==> src/rtl/logic_unit_pipe.sv <==
// Two-stage bitwise logic unit with Hamming distance, valid/ready on both sides.
// S1 holds operands, S2 holds the registered result and its Zero/Ones flags.
module logic_unit_pipe #(
  parameter int WIDTH = 32
) (
  input  logic             clk,
  input  logic             rst_n,
  input  logic             flush,
  input  logic             in_valid,
  output logic             in_ready,
  input  logic [2:0]       Op,
  input  logic [WIDTH-1:0] A,
  input  logic [WIDTH-1:0] B,
  output logic             out_valid,
  input  logic             out_ready,
  output logic [WIDTH-1:0] Result,
  output logic             Zero,
  output logic             Ones
);

  localparam int CW = $clog2(WIDTH + 1);

  // Handshake: a beat moves across an interface on a rising edge where valid
  // and ready are both high; flush beats every handshake on that edge.
  logic             r_v1;
  logic [2:0]       r_op;
  logic [WIDTH-1:0] r_a;
  logic [WIDTH-1:0] r_b;
  logic             r_v2;
  logic [WIDTH-1:0] r_result;
  logic             r_zero;
  logic             r_ones;

  logic             w_adv2;
  logic             w_adv1;
  logic             w_accept;
  logic [WIDTH-1:0] w_x;
  logic [CW-1:0]    w_pop;
  logic [WIDTH-1:0] w_res;
  logic             w_zero;
  logic             w_ones;

  assign w_adv2   = !r_v2 || out_ready;
  assign w_adv1   = r_v1 && w_adv2;
  assign in_ready = !r_v1 || w_adv2;
  assign w_accept = in_valid && in_ready;

  assign out_valid = r_v2;
  assign Result    = r_result;
  assign Zero      = r_zero;
  assign Ones      = r_ones;

  always_comb begin
    w_x   = r_a ^ r_b;
    w_pop = '0;
    for (int i = 0; i < WIDTH; i++) begin
      w_pop = w_pop + CW'(w_x[i]);
    end
    case (r_op)
      3'b000:  w_res = r_a & r_b;
      3'b001:  w_res = r_a | r_b;
      3'b010:  w_res = w_x;
      3'b011:  w_res = ~w_x;
      3'b100:  w_res = ~(r_a & r_b);
      3'b101:  w_res = ~(r_a | r_b);
      3'b110:  w_res = ~r_a;
      default: w_res = WIDTH'(w_pop);
    endcase
    // Flags come from the final result so HAM is judged on its count value.
    w_zero = (w_res == '0);
    w_ones = &w_res;
  end

  always_ff @(posedge clk or negedge rst_n) begin
    if (!rst_n) begin
      r_v1 <= 1'b0;
    end else if (flush) begin
      r_v1 <= 1'b0;
    end else if (w_accept) begin
      r_v1 <= 1'b1;
    end else if (w_adv1) begin
      r_v1 <= 1'b0;
    end
  end

  always_ff @(posedge clk) begin
    if (w_accept) begin
      r_op <= Op;
      r_a  <= A;
      r_b  <= B;
    end
  end

  // Result and flags are reset so the outputs read zero while rst_n is low.
  always_ff @(posedge clk or negedge rst_n) begin
    if (!rst_n) begin
      r_v2     <= 1'b0;
      r_result <= '0;
      r_zero   <= 1'b0;
      r_ones   <= 1'b0;
    end else if (flush) begin
      r_v2 <= 1'b0;
    end else if (w_adv2) begin
      r_v2 <= r_v1;
      if (r_v1) begin
        r_result <= w_res;
        r_zero   <= w_zero;
        r_ones   <= w_ones;
      end
    end
  end

endmodule
==> config.mk <==
export PLATFORM = asap7
export DESIGN_NAME = logic_unit_pipe
export DESIGN_NICKNAME = d
export VERILOG_FILES = /design/src/rtl/logic_unit_pipe.sv
export SDC_FILE = /design/constraint.sdc
export NUM_CORES = 1
export LEC_CHECK = 0
export ABC_AREA = 1
export BUFFER_PORTS_ARGS = -buffer_cell BUFx2_ASAP7_75t_R
export CORE_ASPECT_RATIO = 0.5
export CORE_MARGIN = 1.2
export CORE_UTILIZATION = 50
export CORNER = TC
export DETAILED_ROUTE_END_ITERATION = 10
export PLACE_DENSITY = 0.75
export SYNTH_ARGS = -nofsm -noshare
export SYNTH_HDL_FRONTEND = slang
export SYNTH_SLANG_ARGS = --single-unit
==> constraint.sdc <==
# times in ps, capacitances in fF
create_clock -name clk -period 1810 [get_ports clk]
set_input_delay 0 -clock clk [delete_from_list [all_inputs] [get_ports clk]]
set_output_delay 0 -clock clk [all_outputs]
set_load 5 [all_outputs]
Word-level counts from Yosys, hierarchy flattened
Cells that the tools add are included.

Multiplexer cells: 6. Add/subtract/negate cells: 31. Reductions and logical operators: 12. Equal/unequal tests: 6. Bitwise operators: 8.

Operator list (count): $pmux 32 s7 (1); $add 6x1->6 (26); $not 32->32 (4); $and 32x32->32 (1); $logic_not 32->1 (1); $or 32x32->32 (1); $reduce_and 32->1 (1); $xor 32x32->32 (1); $eq 3x3->1 const B (3); $add 5x1->6 (1); $eq 3x2->1 const B (2); $add 4x1->5 (1); $mux 1 (5); $add 3x1->4 (1); $add 2x1->3 (1); $eq 3x1->1 const B (1); $logic_not 3->1 (1); $reduce_and 3->1 (1); $reduce_bool 3->1 (1); $add 1x1->2 (1); $logic_and 1x1->1 (2); $logic_not 1->1 (2); $logic_or 1x1->1 (2); $reduce_bool 2->1 (1); $not 1->1 (1).

Bits in registers: 103. Output and inout port bits: 36. Input port bits: 72.

Longest topological paths before layout
Gate-level depths: netlist of the first run.

Depth after elaboration: 34. Gate-level depth with buffers: 29. Depth with buffers taken out: 28.

Worst setup path after synthesis of the first run
No wires, ideal clock.

Kind: flip-flop to flip-flop. Start: reg r_b[1]. End: reg r_ones, in the netlist Ones. Cell stages (with the launch flop): 28. Data arrival time: 830.9 ps. Clock period less this slack: 857.3 ps. Path buffers: 0. Setup slack: 952.7 ps. Library setup time: 26.4 ps. Data required time: 1783.6 ps. Cell sequence: DFFHQNx1 > XOR2x2 > NAND2x1 > NAND2x1 > XOR2x2 > FAx1 > INVx1 > FAx1 > FAx1 > INVx1 > FAx1 > INVx1 > FAx1 > INVx1 > FAx1 > INVx1 > FAx1 > OAI21x1 > NOR2x1 > NAND2x1 > NAND2x1 > NOR2x1 > NAND2x1 > NOR2x1 > NAND3x1 > NOR2x1 > NAND2x1 > OAI21x1.

Word-level cells in the longest chain between the ends: 34. Elaborated cells on any way between the ends: 39. Those cells by class: add/sub: 31; mux: 1; bitwise: 6; reduce/logical: 1.

Ends and longest elaborated chain: from (decl) (RTL line 28) `logic [WIDTH-1:0] r_b;`; from (signal assigned) (RTL line 90) `r_b <= B;`; $xor 32x32->32 (RTL line 54) `w_x = r_a ^ r_b;`; $add 1x1->2 (RTL line 57) `w_pop = w_pop + CW'(w_x[i]);`; $add 2x1->3 (RTL line 57); $add 3x1->4 (RTL line 57); $add 4x1->5 (RTL line 57); $add 5x1->6 (RTL line 57); $add 6x1->6 (26 in a row) (RTL line 57); $pmux 32 s7 * (RTL line 59) `case (r_op)`; $reduce_and 32->1 * (RTL line 71) `w_ones = &w_res;`; to (signal assigned) (RTL line 108) `r_ones <= w_ones;`; to (decl) (RTL line 32) `logic r_ones;`.

Mark *: on every way between the ends. The rest lies on a longest branch, timed or not. A chain may end at the register's enable or synchronous reset.

Worst setup path in the final report of the first run
Start: reg r_a[1]. End: reg r_ones, in the netlist Ones.

Word-level cells in the longest chain between the ends: 34. Elaborated cells on any way between the ends: 40. Those cells by class: add/sub: 31; mux: 1; bitwise: 7; reduce/logical: 1.

Ends and longest elaborated chain: from (decl) (RTL line 27) `logic [WIDTH-1:0] r_a;`; from (signal assigned) (RTL line 89) `r_a <= A;`; $xor 32x32->32 (RTL line 54); $add 1x1->2 (RTL line 57); $add 2x1->3 (RTL line 57); $add 3x1->4 (RTL line 57); $add 4x1->5 (RTL line 57); $add 5x1->6 (RTL line 57); $add 6x1->6 (26 in a row) (RTL line 57); $pmux 32 s7 * (RTL line 59); $reduce_and 32->1 * (RTL line 71).

Marked as above.

==> summary.txt, run 1 <==
Status
  – Outcome: finished clean

GRT
  – Tot GR Track Use: 0.111
  – Vias in the first global route: 10.7k
  – First-pass GRT wire length: 5490 µm
  – Largest net degree at the start of global routing: 104
  – Grt ovf: 0

Logic synthesis
  – Share of the synthesized area in the top cell type: 0.167
  – Leading area contributor after synthesis: NAND2x1
  – Yosys warning count: 1
  – Syn avg cell area: 0.117 µm²
  – Syn Inst Count: 1288
  – Top cells by area, synth: NAND2x1 (17%), NOR2x1 (14%), DFFHQNx1 (13%), DFFASRHQNx1 (9.1%), NAND3x1 (6.3%)
  – Synth Register Bits: 103
  – Post-synth ARST share: 0.350
  – Synth Flop Type: DFFHQNx1
  – Distinct cells, synth: 40
  – Post-synthesis sequential area ratio: 0.221
  – Mapped Area: 150 µm²

Power and ir drop
  – Cell Pwr Density: 3470 mW/mm²
  – Power Total: 604 µW
  – Peak VDD IR: 0.00391 V
  – Leak: 0.128 µW

Die
  – Die Y: 14.7 µm
  – IO Count: 108
  – Initial Util: 0.517
  – Core area: 291 µm²
  – Die area: 395 µm²
  – Row cnt: 44
  – Die X-Extent: 26.9 µm

STA
  – Post-route setup TNS: 0 ps
  – Unrepaired setup endpoints after global routing: false
  – Fin. Hold Viols: 0
  – Setup WS post-layout: 844 ps
  – Slew Limit Fails: 0
  – Fmax: 1040 MHz
  – Final setup fails: 0
  – Relative slew slack: 0.146
  – Worst-margin pin slew: 273 ps
  – Final worst path period need: 966 ps
  – Clock Skew: 5.05 ps
  – Final period utilization: 0.534

Clock network
  – Root Buffer: BUFx8
  – Worst-path clk slew: 21 ps
  – Hold-fix buffers, CTS: 206
  – CTS Buffer Depth: 2
  – TritonCTS clock tree: done
  – Htree depth: 3
  – # resized after CTS: 0
  – Skew-Pair Late Insertion Delay: 61 ps
  – CTS sink cnt: 103
  – Post-CTS setup buffers: 0
  – Num CTS Buffers: 9

Detailed routing
  – Residual DRC: 0
  – Routed Antenna Nets: 0
  – Iteration-0 DRC Markers: 185
  – M3 wire length: 1590 µm
  – M4 WL: 518 µm
  – M2 wire length: 1390 µm
  – Via count: 11.6k
  – Post-Route WL: 3610 µm
  – Post-DR vias/cell: 6.96
  – Initial DRT Pass Iterations: 4
  – WL/cell: 2.16 µm

Layout
  – Antenna diodes: 0
  – Area grow syn2layout: 15.6%
  – Most common cell after layout, fill and taps aside: BUFx2
  – Fraction of layout cells with a size suffix above 1: 0.324
  – Fillers: 1587
  – Most frequent cells in the layout: BUFx2 (313), NAND2x1 (287), NOR2x1 (241), INVx1 (125), DFFHQNx1 (67)
  – Final nets: 1666
  – Final Core Density: 0.598
  – Final Instance Area: 174 µm²

Setup path
  – CP required: 1850 ps
  – Worst-path cell chain: XNOR2x2 -> NAND2x1 -> NAND2x1 -> XOR2x2 -> FAx1 -> INVx1 -> FAx1 -> FAx1 -> FAx1 -> INVx1 -> FAx1 -> FAx1 -> OAI21x1 -> NOR2x1 -> NAND2x1 -> NAND2x1 -> NOR2x1 -> NAND2x1 -> NOR2x1 -> NAND3x1 -> NOR2x1 -> NAND2x1 -> OAI21x1
  – Critical path type: flip-flop to flip-flop
  – Worst path buffer plus inverter count: 2
  – CP arrival: 1006 ps
  – Crit-path max FO: 7
  – Cell family with most CP delay: adder cells
  – Crit path largest cell delay: 140 ps
  – Crit. End Element: flip-flop
  – Startpoint Class: flip-flop
  – Critical path's slowest cell: FAx1

Placed design
  – Detailed placement HPWL: 2680 µm
  – Post-place setup slack: 848 ps
  – Placed Area: 156 µm²
  – I/O Buffers: 107
  – RD Place Congestion: 0.617

Min path
  – HP Class: input port to flip-flop

Run
  – Max-cap violations: 0
layer usage:
metal,share of wire,vias up,track usage
M1,-,4561,-
M2,0.39,6210,0.274
M3,0.44,757,0.204
M4,0.14,113,0.0406
M5,0.030,0,0.0239
M6,0,0,0
M7,0,-,0
state kept, by name (all words and copies together), names as in the netlist:
signal     cells
r_v1           1
Zero           1
out_valid      1
Ones           1
r_a           32
r_b           32
r_op           3
Result        32
synthesized netlist by cell type (5+ instances only):
cell,count
NAND2x1,287
NOR2x1,241
INVx1,125
DFFHQNx1,67
NAND3x1,59
OA21x2,58
AO21x1,53
BUFx2,50
XOR2x2,38
DFFASRHQNx1,36
NOR3x1,32
OAI21x1,26
XNOR2x2,24
AOI21x1,21
OAI22x1,21
AND2x2,20
OR2x2,19
FAx1,15
AND3x1,14
BUFx3,14
AOI211x1,12
AND4x1,11
MAJx2,8
OR3x1,5
worst reg2reg max path: stages (launching register included):
cell      delay, ps
DFFHQNx1         79
XNOR2x2          52
NAND2x1          20
NAND2x1          13
XOR2x2           33
FAx1             35
INVx1            29
FAx1             88
FAx1             81
FAx1             89
INVx1            22
FAx1            140
FAx1            102
OAI21x1          23
NOR2x1           17
NAND2x1          23
NAND2x1          14
NOR2x1           13
NAND2x1          12
NOR2x1           14
NAND3x1          11
NOR2x1           13
NAND2x1          11
OAI21x1          13
final cells by class:
class	count	area, µm²	share of cell area
Multi-Input combinational cell	982	105	0.605
Sequential cell	103	33.2	0.191
Timing Repair Buffer	318	23.3	0.134
Inverter	129	5.74	0.0331
Tap cell	88	2.57	0.0148
Clock buffer	10	1.78	0.0102
Tie cell	36	1.57	0.00906
Clock inverter	6	0.525	0.00302
kinds of logic after synthesis:
kind of cell / share of synthesized area
AO/OA/AOI/OAI: 0.147
XOR/XNOR: 0.0673
adder cells (fa/ha/maj): 0.0273
buffers and inverters: 0.0801
flip-flops: 0.221
other: 0.000291
AND/OR/NAND/NOR: 0.457
power breakdown:
group	switching (µW)	internal, µW
Clock	25.8	20.9
Combinational	291	174
Sequential	14.6	77.2
final timing paths:
kind	cells past startpoint	slack [ps]	start	endpoint
worst max-delay path	23	844	r_a[1]	Ones
worst min-delay path	5	2	flush	out_valid
worst max register to register	23	844	r_a[1]	Ones
worst min register to register	1	59	Result[4]	Result[4]
max in group asynchronous	4	1757	rst_n	Result[24]
min in group asynchronous	4	5	rst_n	Result[6]
per-stage QoR:
stage               std cells  hold WS (ps)
finish                   1672          1.51
global route             1672          1.03
CTS                      1672         0.252
detailed placement       1450          27.5
global placement         1450          27.3
floorplan                1323         -21.2
Note: power is estimated with default switching activity, not from simulation.
==> run 2, diff against run 1 <==
--- a/config.mk
+++ b/config.mk
@@ -12,7 +12,7 @@
 export CORE_UTILIZATION = 50
 export CORNER = TC
 export DETAILED_ROUTE_END_ITERATION = 10
-export PLACE_DENSITY = 0.75
+export PLACE_DENSITY = 0.77
 export SYNTH_ARGS = -nofsm -noshare
 export SYNTH_HDL_FRONTEND = slang
 export SYNTH_SLANG_ARGS = --single-unit
==> constraint.sdc (replaced) <==
# times in ps, capacitances in fF
create_clock -name clk -period 850 [get_ports clk]
set_input_delay 0 -clock clk [delete_from_list [all_inputs] [get_ports clk]]
set_output_delay 0 -clock clk [all_outputs]
set_load 5 [all_outputs]
==> run 2 against run 1 <==
Net effect: critical path depth grew 4; hold slack better by 0.62 ps; clock skew down 0.82 ps; clock power increased by 110%; register-to-register slack worse by 840 ps; via count is 2.6% higher; sequential share of layout area shrank 0.51 points; first-iteration DRC count up 18%; routed wire length rose by 3.1%; combinational power is 140% higher; largest power group unchanged.
==> summary.txt, run 2 (synthesis results as in run 1) <==
Die
  – Core area: 291 µm² (unchanged)
  – Row cnt: 44 (unchanged)
  – Die area: 395 µm² (unchanged)
  – IO Count: 108 (unchanged)
  – Initial Util: 0.517 (unchanged)
  – Die X-Extent: 26.9 µm (unchanged)
  – Die Y: 14.7 µm (unchanged)

STA
  – Final period utilization: 0.992 (was 0.534)
  – Worst-margin pin slew: 298 ps (was 273 ps)
  – Final worst path period need: 843 ps (was 966 ps)
  – Clock Skew: 4.23 ps (was 5.05 ps)
  – Unrepaired setup endpoints after global routing: true (was false)
  – Post-route setup TNS: 0 ps (unchanged)
  – Slew Limit Fails: 0 (unchanged)
  – Fin. Hold Viols: 0 (unchanged)
  – Fmax: 1190 MHz (was 1040 MHz)
  – Final setup fails: 0 (unchanged)
  – Relative slew slack: 0.0678 (was 0.146)
  – Hold Slack: 2.14 ps (was 1.51 ps)

Detailed routing
  – Routed Antenna Nets: 0 (unchanged)
  – WL/cell: 2.16 µm (about the same)
  – Iteration-0 DRC Markers: 219 (was 185)
  – Initial DRT Pass Iterations: 6 (was 4)
  – Residual DRC: 0 (unchanged)
  – Post-Route WL: 3720 µm (was 3610 µm)
  – Post-DR vias/cell: 6.93 (was 6.96)
  – Via count: 11.9k (was 11.6k)
  – M2 wire length: 1450 µm (was 1390 µm)
  – M3 wire length: 1640 µm (was 1590 µm)
  – M4 WL: 521 µm (was 518 µm)

GRT
  – Vias in the first global route: 11.0k (was 10.7k)
  – M4 Track Usage GR: 0.0322 (was 0.0406)
  – GRT M2 Usage: 0.291 (was 0.274)
  – Tot GR Track Use: 0.114 (was 0.111)
  – Grt ovf: 0 (unchanged)
  – M3 Usage GRT: 0.212 (was 0.204)
  – Largest net degree at the start of global routing: 123 (was 104)
  – Gr busiest metal: M2 (unchanged)
  – First-pass GRT wire length: 5700 µm (was 5490 µm)

Clock network
  – # resized after CTS: 0 (unchanged)
  – Htree depth: 3 (unchanged)
  – CTS Buffer Depth: 2 (unchanged)
  – Skew-Pair Late Insertion Delay: 60 ps (was 61 ps)
  – Num CTS Buffers: 9 (unchanged)
  – Worst-path clk slew: 21 ps (about the same)
  – CTS sink cnt: 103 (unchanged)
  – TritonCTS clock tree: done (unchanged)
  – Root Buffer: BUFx8 (unchanged)

Setup path
  – Worst path buffer plus inverter count: 1 (was 2)
  – CP arrival: 883 ps (was 1006 ps)
  – Crit path largest cell delay: 71 ps (was 140 ps)
  – Critical path's slowest cell: FAx1 (unchanged)
  – Startpoint Class: flip-flop (unchanged)
  – Crit. End Element: flip-flop (unchanged)
  – Crit-path max FO: 4 (was 7)
  – Critical path type: flip-flop to flip-flop (unchanged)
  – Cell family with most CP delay: XOR/XNOR gates (was adder cells)
  – CP required: 889 ps (was 1850 ps)

Placed design
  – Detailed placement HPWL: 2780 µm (was 2680 µm)
  – Placed Area: 160 µm² (was 156 µm²)
  – I/O Buffers: 107 (unchanged)
  – RD Place Congestion: 0.597 (was 0.617)

Power and ir drop
  – Sequential Power Share: 0.134 (was 0.152)
  – Switching part of the total: 0.513 (was 0.549)
  – Combinational group share of total power: 0.797 (was 0.770)
  – Peak VDD IR: 0.00915 V (was 0.00391 V)
  – P_int: 690 µW (was 272 µW)
  – Switching pwr: 727 µW (was 331 µW)
  – Leak: 0.133 µW (was 0.128 µW)
  – Cell Pwr Density: 7940 mW/mm² (was 3470 mW/mm²)
  – Power share of the clock group: 0.069 (was 0.077)

Layout
  – Final Instance Area: 179 µm² (was 174 µm²)
  – Fraction of layout cells with a size suffix above 1: 0.346 (was 0.324)
  – Most frequent cells in the layout: BUFx2 (310), NAND2x1 (287), NOR2x1 (241), INVx1 (125), DFFHQNx1 (67) (was BUFx2 (313), NAND2x1 (287), NOR2x1 (241), INVx1 (125), DFFHQNx1 (67))
  – Antenna diodes: 0 (unchanged)
  – Final Core Density: 0.614 (was 0.598)
  – Most common cell after layout, fill and taps aside: BUFx2 (unchanged)
  – Area grow syn2layout: 18.8% (was 15.6%)
  – Final nets: 1718 (was 1666)

Status
  – Outcome: finished clean (unchanged)

Min path
  – HP Class: input port to flip-flop (unchanged)

Run
  – Max-cap violations: 0 (unchanged)
[run 2: area by class of cell]
| class | count | area (µm²) |
|---|---|---|
| Fill cell | 1497 | 112 |
| Multi-Input combinational cell | 982 | 105 |
| Sequential cell | 103 | 33.2 |
| Tie cell | 36 | 1.57 |
| Tap cell | 88 | 2.57 |
| Clock buffer | 9 | 1.57 |
| Clock inverter | 7 | 0.875 |
| Timing Repair Buffer | 370 | 28.0 |
| Inverter | 129 | 5.74 |
[run 2: what timing repair did]
item | in CTS | in global routing
hold buffers | 202 | 1
setup buffers | 6 | 5
pin swaps | 11 | 7
hold endpoints to repair | 105 | 1
setup endpoints to repair | 2 | 2
[run 2: layer usage]
metal | share of wire | up-vias
M7 | 0 | -
M6 | 0 | 0
M5 | 0.028 | 4
M4 | 0.14 | 104
M3 | 0.44 | 813
M2 | 0.39 | 6360
M1 | - | 4668
[run 2: power groups by stage]
stage          clock, µW  combinational, µW  sequential [µW]
2_1_floorplan          0                858              188
3_3_place_gp           0               1000              194
3_5_place_dp           0               1010              194
4_1_cts             98.5               1090              190
5_1_grt              103               1170              192
6_report            98.1               1130              190
[run 2: per-stage QoR]
step	std cells	setup WS (ps)	total power, µW
3_5_place_dp	1494	-24.6	1210
2_1_floorplan	1323	1.01	1050
3_3_place_gp	1494	6.93	1200
5_1_grt	1724	-27.6	1460
4_1_cts	1718	2.45	1380
6_report	1724	6.60	1420
[run 2: path summary, 6_finish.rpt]
path	startpoint	to	slack [ps]	depth (start not counted)
worst max-delay path	r_b[0]	Ones	7	27
worst min-delay path	A[1]	r_a[1]	2	4
worst max register to register	r_b[0]	Ones	7	27
worst min register to register	Result[30]	Result[30]	59	1
max in group asynchronous	rst_n	Result[25]	801	4
min in group asynchronous	rst_n	Result[8]	10	4
[run 2: tightest hold or removal path, cell delays in order]
cell and delay (ps):
BUFx2 15, BUFx2 19, BUFx2 20, OA21x2 23
